`src/rtl/riscv_bp_pkg.sv`:
```
// Shared branch-predictor definitions: 2-bit counter encodings and PC slicing helpers.
package riscv_bp_pkg;

    localparam logic [1:0] CTR_SNT   = 2'b00;
    localparam logic [1:0] CTR_WNT   = 2'b01;
    localparam logic [1:0] CTR_WT    = 2'b10;
    localparam logic [1:0] CTR_ST    = 2'b11;
    localparam logic [1:0] CTR_RESET = CTR_WNT;
    localparam logic [1:0] CTR_ALLOC = CTR_WT;

    // Callers cast the result down to their IDX_W / TAG_W width.
    function automatic logic [31:0] pc_idx(input logic [31:0] pc);
        return pc >> 2;
    endfunction

    function automatic logic [31:0] pc_tag(input logic [31:0] pc, input int idx_w);
        return pc >> (idx_w + 2);
    endfunction

endpackage

```
`src/rtl/bp_sat_counter.sv`:
```
// 2-bit saturating counter next-state: count up on taken, down on not-taken, clamp at the ends.
module bp_sat_counter
    import riscv_bp_pkg::*;
(
    input  logic [1:0] ctr,
    input  logic       taken,
    output logic [1:0] ctr_next
);

    always_comb begin
        ctr_next = ctr;
        if (taken) begin
            if (ctr != CTR_ST) ctr_next = ctr + 2'd1;
        end else begin
            if (ctr != CTR_SNT) ctr_next = ctr - 2'd1;
        end
    end

endmodule

```
`src/rtl/branch_target_predictor.sv`:
```
// Direct-mapped BTB with 2-bit counters: combinational next-PC lookup, registered update from EX.
module branch_target_predictor
    import riscv_bp_pkg::*;
#(
    parameter int ENTRIES = 16,
    parameter int IDX_W   = $clog2(ENTRIES),
    parameter int TAG_W   = 32 - IDX_W - 2
) (
    input  logic        clk,
    input  logic        rst,
    input  logic [31:0] PC,
    output logic        pred_hit,
    output logic        pred_taken,
    output logic [31:0] pred_target,
    input  logic        upd_valid,
    input  logic [31:0] upd_pc,
    input  logic        upd_taken,
    input  logic [31:0] upd_target,
    input  logic        upd_pred_taken,
    output logic [15:0] mispredict_cnt
);

    logic [ENTRIES-1:0] vld_q;
    logic [TAG_W-1:0]   tag_q [ENTRIES];
    logic [31:0]        tgt_q [ENTRIES];
    logic [1:0]         ctr_q [ENTRIES];
    logic [15:0]        cnt_q;

    logic [IDX_W-1:0] lk_idx, up_idx;
    logic [TAG_W-1:0] lk_tag, up_tag;
    logic             lk_hit, up_hit;
    logic [1:0]       up_ctr_next;
    logic             mispredict;

    assign lk_idx = IDX_W'(pc_idx(PC));
    assign lk_tag = TAG_W'(pc_tag(PC, IDX_W));
    assign up_idx = IDX_W'(pc_idx(upd_pc));
    assign up_tag = TAG_W'(pc_tag(upd_pc, IDX_W));

    // Lookup reads current state only; a same-cycle update becomes visible next cycle.
    assign lk_hit      = vld_q[lk_idx] && (tag_q[lk_idx] == lk_tag);
    assign pred_hit    = lk_hit;
    assign pred_taken  = lk_hit && ctr_q[lk_idx][1];
    assign pred_target = lk_hit ? tgt_q[lk_idx] : PC + 32'd4;

    assign up_hit = vld_q[up_idx] && (tag_q[up_idx] == up_tag);

    bp_sat_counter u_sat (
        .ctr      (ctr_q[up_idx]),
        .taken    (upd_taken),
        .ctr_next (up_ctr_next)
    );

    // A taken/taken prediction still counts as wrong if a hit entry held a stale target.
    assign mispredict = upd_valid &&
                        ((upd_taken != upd_pred_taken) ||
                         (upd_taken && upd_pred_taken && up_hit && (tgt_q[up_idx] != upd_target)));

    // upd_valid is a one-cycle strobe with no backpressure: when high at an edge, upd_* are consumed.
    always_ff @(posedge clk) begin
        if (rst) begin
            vld_q <= '0;
            for (int i = 0; i < ENTRIES; i++) begin
                tag_q[i] <= '0;
                tgt_q[i] <= '0;
                ctr_q[i] <= CTR_RESET;
            end
            cnt_q <= '0;
        end else begin
            if (upd_valid) begin
                if (up_hit) begin
                    ctr_q[up_idx] <= up_ctr_next;
                    if (upd_taken) tgt_q[up_idx] <= upd_target;
                end else if (upd_taken) begin
                    vld_q[up_idx] <= 1'b1;
                    tag_q[up_idx] <= up_tag;
                    tgt_q[up_idx] <= upd_target;
                    ctr_q[up_idx] <= CTR_ALLOC;
                end
            end
            if (mispredict) cnt_q <= cnt_q + 16'd1;
        end
    end

    assign mispredict_cnt = cnt_q;

endmodule
```
`config.mk`:
```
export PLATFORM = asap7
export DESIGN_NAME = branch_target_predictor
export DESIGN_NICKNAME = d
export VERILOG_FILES = /design/src/rtl/riscv_bp_pkg.sv /design/src/rtl/bp_sat_counter.sv /design/src/rtl/branch_target_predictor.sv
export SDC_FILE = /design/constraint.sdc
export NUM_CORES = 2
export LEC_CHECK = 0
export ABC_AREA = 1
export BUFFER_PORTS_ARGS = -buffer_cell BUFx3_ASAP7_75t_R
export CAP_MARGIN = 20
export CORE_ASPECT_RATIO = 0.6
export CORE_UTILIZATION = 45
export CORNER = BC
export DETAILED_ROUTE_END_ITERATION = 10
export PLACE_DENSITY = 0.64
export SLEW_MARGIN = 25
export SYNTH_ARGS = -nofsm -noshare
export SYNTH_HDL_FRONTEND = slang
export SYNTH_SLANG_ARGS = --single-unit
```
`constraint.sdc`:
```
# times in ps, capacitances in fF
create_clock -name clk -period 717 [get_ports clk]
set_clock_uncertainty 15 [all_clocks]
set_input_delay 0 -clock clk [delete_from_list [all_inputs] [get_ports clk]]
set_output_delay 0 -clock clk [all_outputs]
set_load 2 [all_outputs]
```
Word-level counts from Yosys, hierarchy flattened
Memory sizes are Yosys's and may differ from the RTL's.
Index checks and enable logic that the tools add are counted.
{"block": "word_totals", "register_bits": 32, "ramBits": 960, "out_inout_bits": 50, "n_memories": 3}
{"block": "op_classes", "n_addsub": 4, "n_lt_le_gt_ge": 3, "n_eq_ne": 5, "muxes": 36, "bitwise_logic": 4, "n_reduce_logical": 14}
{"memory": "tgt_q", "words": 16, "word_bits": 32, "read_ports": 2, "rd_clocked_by_memory_dff": 0, "write_ports": 16, "line": "branch_target_predictor.sv:25", "text": "logic [31:0] tgt_q [ENTRIES];"}
{"memory": "tag_q", "words": 16, "word_bits": 26, "read_ports": 2, "rd_clocked_by_memory_dff": 0, "write_ports": 16, "line": "branch_target_predictor.sv:24", "text": "logic [TAG_W-1:0] tag_q [ENTRIES];"}
{"memory": "ctr_q", "words": 16, "word_bits": 2, "read_ports": 2, "rd_clocked_by_memory_dff": 0, "write_ports": 16, "line": "branch_target_predictor.sv:26", "text": "logic [1:0] ctr_q [ENTRIES];"}
{"operator": "two-way mux 32 bit", "n": 3}
{"operator": "equality test 26 bit", "n": 2}
{"operator": "adder 32 x 3 -> 32 bit, second input constant", "n": 1}
{"operator": "inequality test 32 bit", "n": 1}
{"operator": "OR reduction 32 bit", "n": 1}
{"operator": "two-way mux 26 bit", "n": 1}
{"operator": "OR reduction 26 bit", "n": 1}
{"operator": "two-way mux 1 bit", "n": 21}
{"operator": "adder 16 x 1 -> 16 bit, second input constant", "n": 1}
{"operator": "bitwise OR 16 bit", "n": 1}
{"operator": "two-way mux 4 bit", "n": 3}
{"operator": "< comparator 4 x 5 -> 1 bit, second input constant", "n": 2}
{"operator": "two-way mux 2 bit", "n": 5}
{"operator": "binary-select mux 1 bit (select 4 bit)", "n": 2}
{"operator": "logical AND 1 bit", "n": 8}
{"operator": "demux 1 bit (select 4 bit)", "n": 1}
{"operator": "greater-or-equal comparator 4 x 1 -> 1 bit, second input constant", "n": 1}
{"operator": "AND reduction 3 bit", "n": 1}
{"operator": "adder 2 x 1 -> 2 bit, second input constant", "n": 1}
{"operator": "inequality test 2 bit, second input constant", "n": 1}
{"operator": "bitwise OR 1 bit", "n": 2}
{"operator": "nonzero test 2 bit", "n": 1}
{"operator": "OR reduction 2 bit", "n": 1}
{"operator": "subtractor 2 x 1 -> 2 bit, second input constant", "n": 1}
{"operator": "other kinds (3)", "n": 3}

Longest topological paths before layout
{"block": "logic_depth", "ltp_word": 10, "mapped_depth": 23, "mapped_depth_nobuf": 18}

Hierarchy
From an unflattened synthesis, not the netlist that was laid out.
{"block": "hier_totals", "hier_cells": 8340, "area_unflattened_um2": 991.644}
{"module": "branch_target_predictor", "instances": 1, "cells_each": 8335, "area_per_inst_um2": 991.076, "seq_area_each_um2": 289.267}
{"module": "bp_sat_counter", "instances": 1, "cells_each": 5, "area_per_inst_um2": 0.569, "seq_area_each_um2": 0.000}

Worst setup path before layout
OpenSTA, ideal clock, no wires.
{"block": "synth_timing", "kind": "input to register", "startpoint": "input upd_pc[2]", "endpoint": "memory ctr_q[15][1]", "arrival_time_ps": 311.4, "required_time_ps": 687.5, "slack_ps": 376.1, "path_stages": 20, "n_path_buf": 5, "path_cell_list": "BUFx6f -> BUFx4f -> BUFx3 -> BUFx3 -> NOR2x1 -> AOI22x1 -> AOI21x1 -> NOR2x1 -> AOI21x1 -> NOR2x1 -> NAND2x1 -> NOR2x1 -> NAND2x1 -> NOR2x1 -> NAND2x1 -> NAND2x2 -> NAND2x1 -> BUFx3 -> NAND2x1 -> OAI21x1"}
{"item": "start: declaration", "line": "branch_target_predictor.sv:16", "text": "input logic [31:0] upd_pc,"}
{"item": "end: declaration", "line": "branch_target_predictor.sv:26"}

==> metrics.txt <==
Crit. Startpoint upd_pc[3]; failing checks slew limit; first-pass GRT wire length 45640 um; Via Count 79.94k; critical path endpoint tag_q[1][11]; vias per cell 9.349; worst reg2reg endpoint tag_q[1][19]; Slew headroom -26.83%; clock sinks 992; reg2reg start tag_q[10][6]; synthesized area 960.0 sq um; setup violators final 0; CP Capture Type flop; htree depth 2; sequential share of the synthesized area 30.13%; Total Negative Setup Slacks 0 ps; Core ar. 2123 sq um; Synth cell types 44; GRT Total Usage 16.43%; minimum clock period 587.9 ps; reg2reg setup slack 221 ps; largest net degree at the start of global routing 183; Setup CP Type in2reg; Post-Layout Cell Count 8551; die height 37.78 um; Highest Clock Rate 1.701 GHz; worst-path fanout max 50; vias in the first global route 66.64k; Final Hold Fails 0; main flop type after synthesis DFFHQNx1; area grow syn2layout 5.636%; IO Pins 151; PostCTS Resize Cnt 0; VDD IR max 0.003622 V; Post-DP HPWL 19820 um; clock slew at reported path FFs 16 ps; synth warn 1; DR WL M3 14300 um; wire per inst 3.883 um; Die Area 2328 sq um; Least-Margin Pin Slew 405.9 ps; M2 Wirelength 11430 um; placed cell count 7891; run status complete, but fails checks; share of cells above drive strength 1 20.25%; CTS Buf Count 50; Starting Density 45.22%; post-layout util 47.77%; Post-Synthesis Cells 7935; Avg Synthesized Cell Area 0.1210 sq um; GRT overflow 0; pwr dens 4827 nW/um^2; P_leak 617.9 nW; drt total wl 33200 um; DRT Pass-1 Iters 4; Critical Path RT 770 ps; number of synthesized register bits 992; Syn Nets 8036; Port Buf Inserts 148; R2R cell count 15; Iteration-0 DRC Markers 1428; HP Class in2reg; unrepaired setup endpoints after global routing false; chip width 61.63 um; CTS Root Cell BUFx16f; post-CTS setup buffers 0; nets 8217; number of diodes 0; DRC Markers 0; period utilization 82.00%; ANT nets after route 0; ys async rst share 0%; number of cell rows 132; crit path DAT 641 ps; Clk Latency, worst-skew pair 86 ps; CTS Buffer Depth 3; hold_buf cts 564; Critical Path Start Type primary input; Slew Limit Fails 49; RePlAce Congestion 0.6154; max-cap viol count 0; CTS tree done; M4 WL 6443 um
[per-layer routing]
| metal | global-route usage (%) | share of wire, % | vias up |
|---|---|---|---|
| M7 | 0 | 0 | - |
| M6 | 0.3772 | 0.27 | 0 |
| M5 | 2.829 | 2.8 | 28 |
| M4 | 8.483 | 19 | 676 |
| M3 | 29.94 | 43 | 8019 |
| M2 | 39.39 | 34 | 43910 |
| M1 | - | - | 27310 |
[critical path, stage by stage]
cell and delay [ps]:
BUFx10 19, INVx11 53, BUFx6f 31, OAI21x1 24
AOI21x1 13, NOR2x1 21, AOI21x1 25, NOR2x1 17
NAND2x1 14, NOR2x1 10, NAND2x1 10, NOR2x1 12
NAND2x2 53, NAND2x2 57, NAND2x2 68, OAI22x1 24
[area by class of cell]
class                      instances  area, sq um
fill                           10690         1109
clock buffer                      79        27.57
multi-input combinational       5118        564.1
clock inverter                    10        1.123
inverter                        1092        48.27
tap                              398        11.61
timing repair buffer             862        72.11
sequential                       992        289.3
[flip-flops by register name (all words and copies together) (netlist names)]
name	count
tgt_q	512
tag_q	416
ctr_q	32
mispredict_cnt	16
vld_q	16
[cell families after synthesis]
| logic type | share of synthesized area (%) |
|---|---|
| AOI/OAI and AO/OA | 36.34 |
| xor gates and xnor gates | 1.955 |
| buffers and inverters | 11.14 |
| and+or+nand+nor | 20.40 |
| adders and majority gates | 0.02734 |
| DFF | 30.13 |
[worst min path at each step]
stage	startpoint	end	slack [ps]	cells after the start
detailed placement	upd_pc[22]	tag_q[8][16]	5	3
floorplan	upd_pc[17]	tag_q[15][11]	-12	2
CTS	upd_target[20]	tgt_q[1][20]	0.1	9
global route	rst	tgt_q[3][20]	6	5
finish	upd_pc[19]	tag_q[8][13]	9	10
global placement	upd_pc[22]	tag_q[8][16]	5	3
[per-stage QoR]
step	area, sq um	hold WS [ps]	setup WS [ps]	power (W)
after floorplan	960.0	-11.86	376.1	0.002790
after detailed placement	942.3	5.286	115.5	0.002924
final	1014	9.375	129.1	0.004895
after global routing	1014	5.976	132.0	0.004952
after global placement	939.7	5.218	107.0	0.002916
after CTS	1012	0.1065	171.9	0.004860
[synthesized netlist by cell type, types with 55 or more instances]
cell      count  area share (%)
AND2x2       55            0.50
XOR2x2       92             1.5
AO21x1      103            0.94
AOI21x1     477             5.8
NAND3x1     119             2.0
BUFx3       100            0.91
OAI21x1     782             9.5
NAND2x1     608             5.5
OA21x2      387             4.1
NOR2x1     1188              11
BUFx2       560             4.3
AO32x1      517             6.3
AO221x1     119             1.8
INVx1      1087             5.0
OAI22x1     372             5.6
DFFHQNx1    992              30
[power breakdown]
part           internal [W]  switching, W
Combinational      0.000261      0.000555
Clock               0.00116      0.000802
Sequential          0.00211     0.0000156
[cell usage in the layout, fill, tap and decap left out, types with 20 or more instances in the layout]
cell and instances:
AND2x2 54, AND3x1 34, AO21x1 103, AO221x1 119
AO22x1 35, AO32x1 517, AOI21x1 477, AOI22x1 20
BUFx2 569, BUFx24 50, BUFx3 240, BUFx6f 44
DFFHQNx1 992, INVx1 1082, NAND2x1 605, NAND2x2 35
NAND3x1 119, NOR2x1 1187, OA211x2 29, OA21x2 387
OA22x2 43, OAI21x1 782, OAI22x1 372, XNOR2x2 25
XOR2x2 92
(Power assumes the default switching activity.)
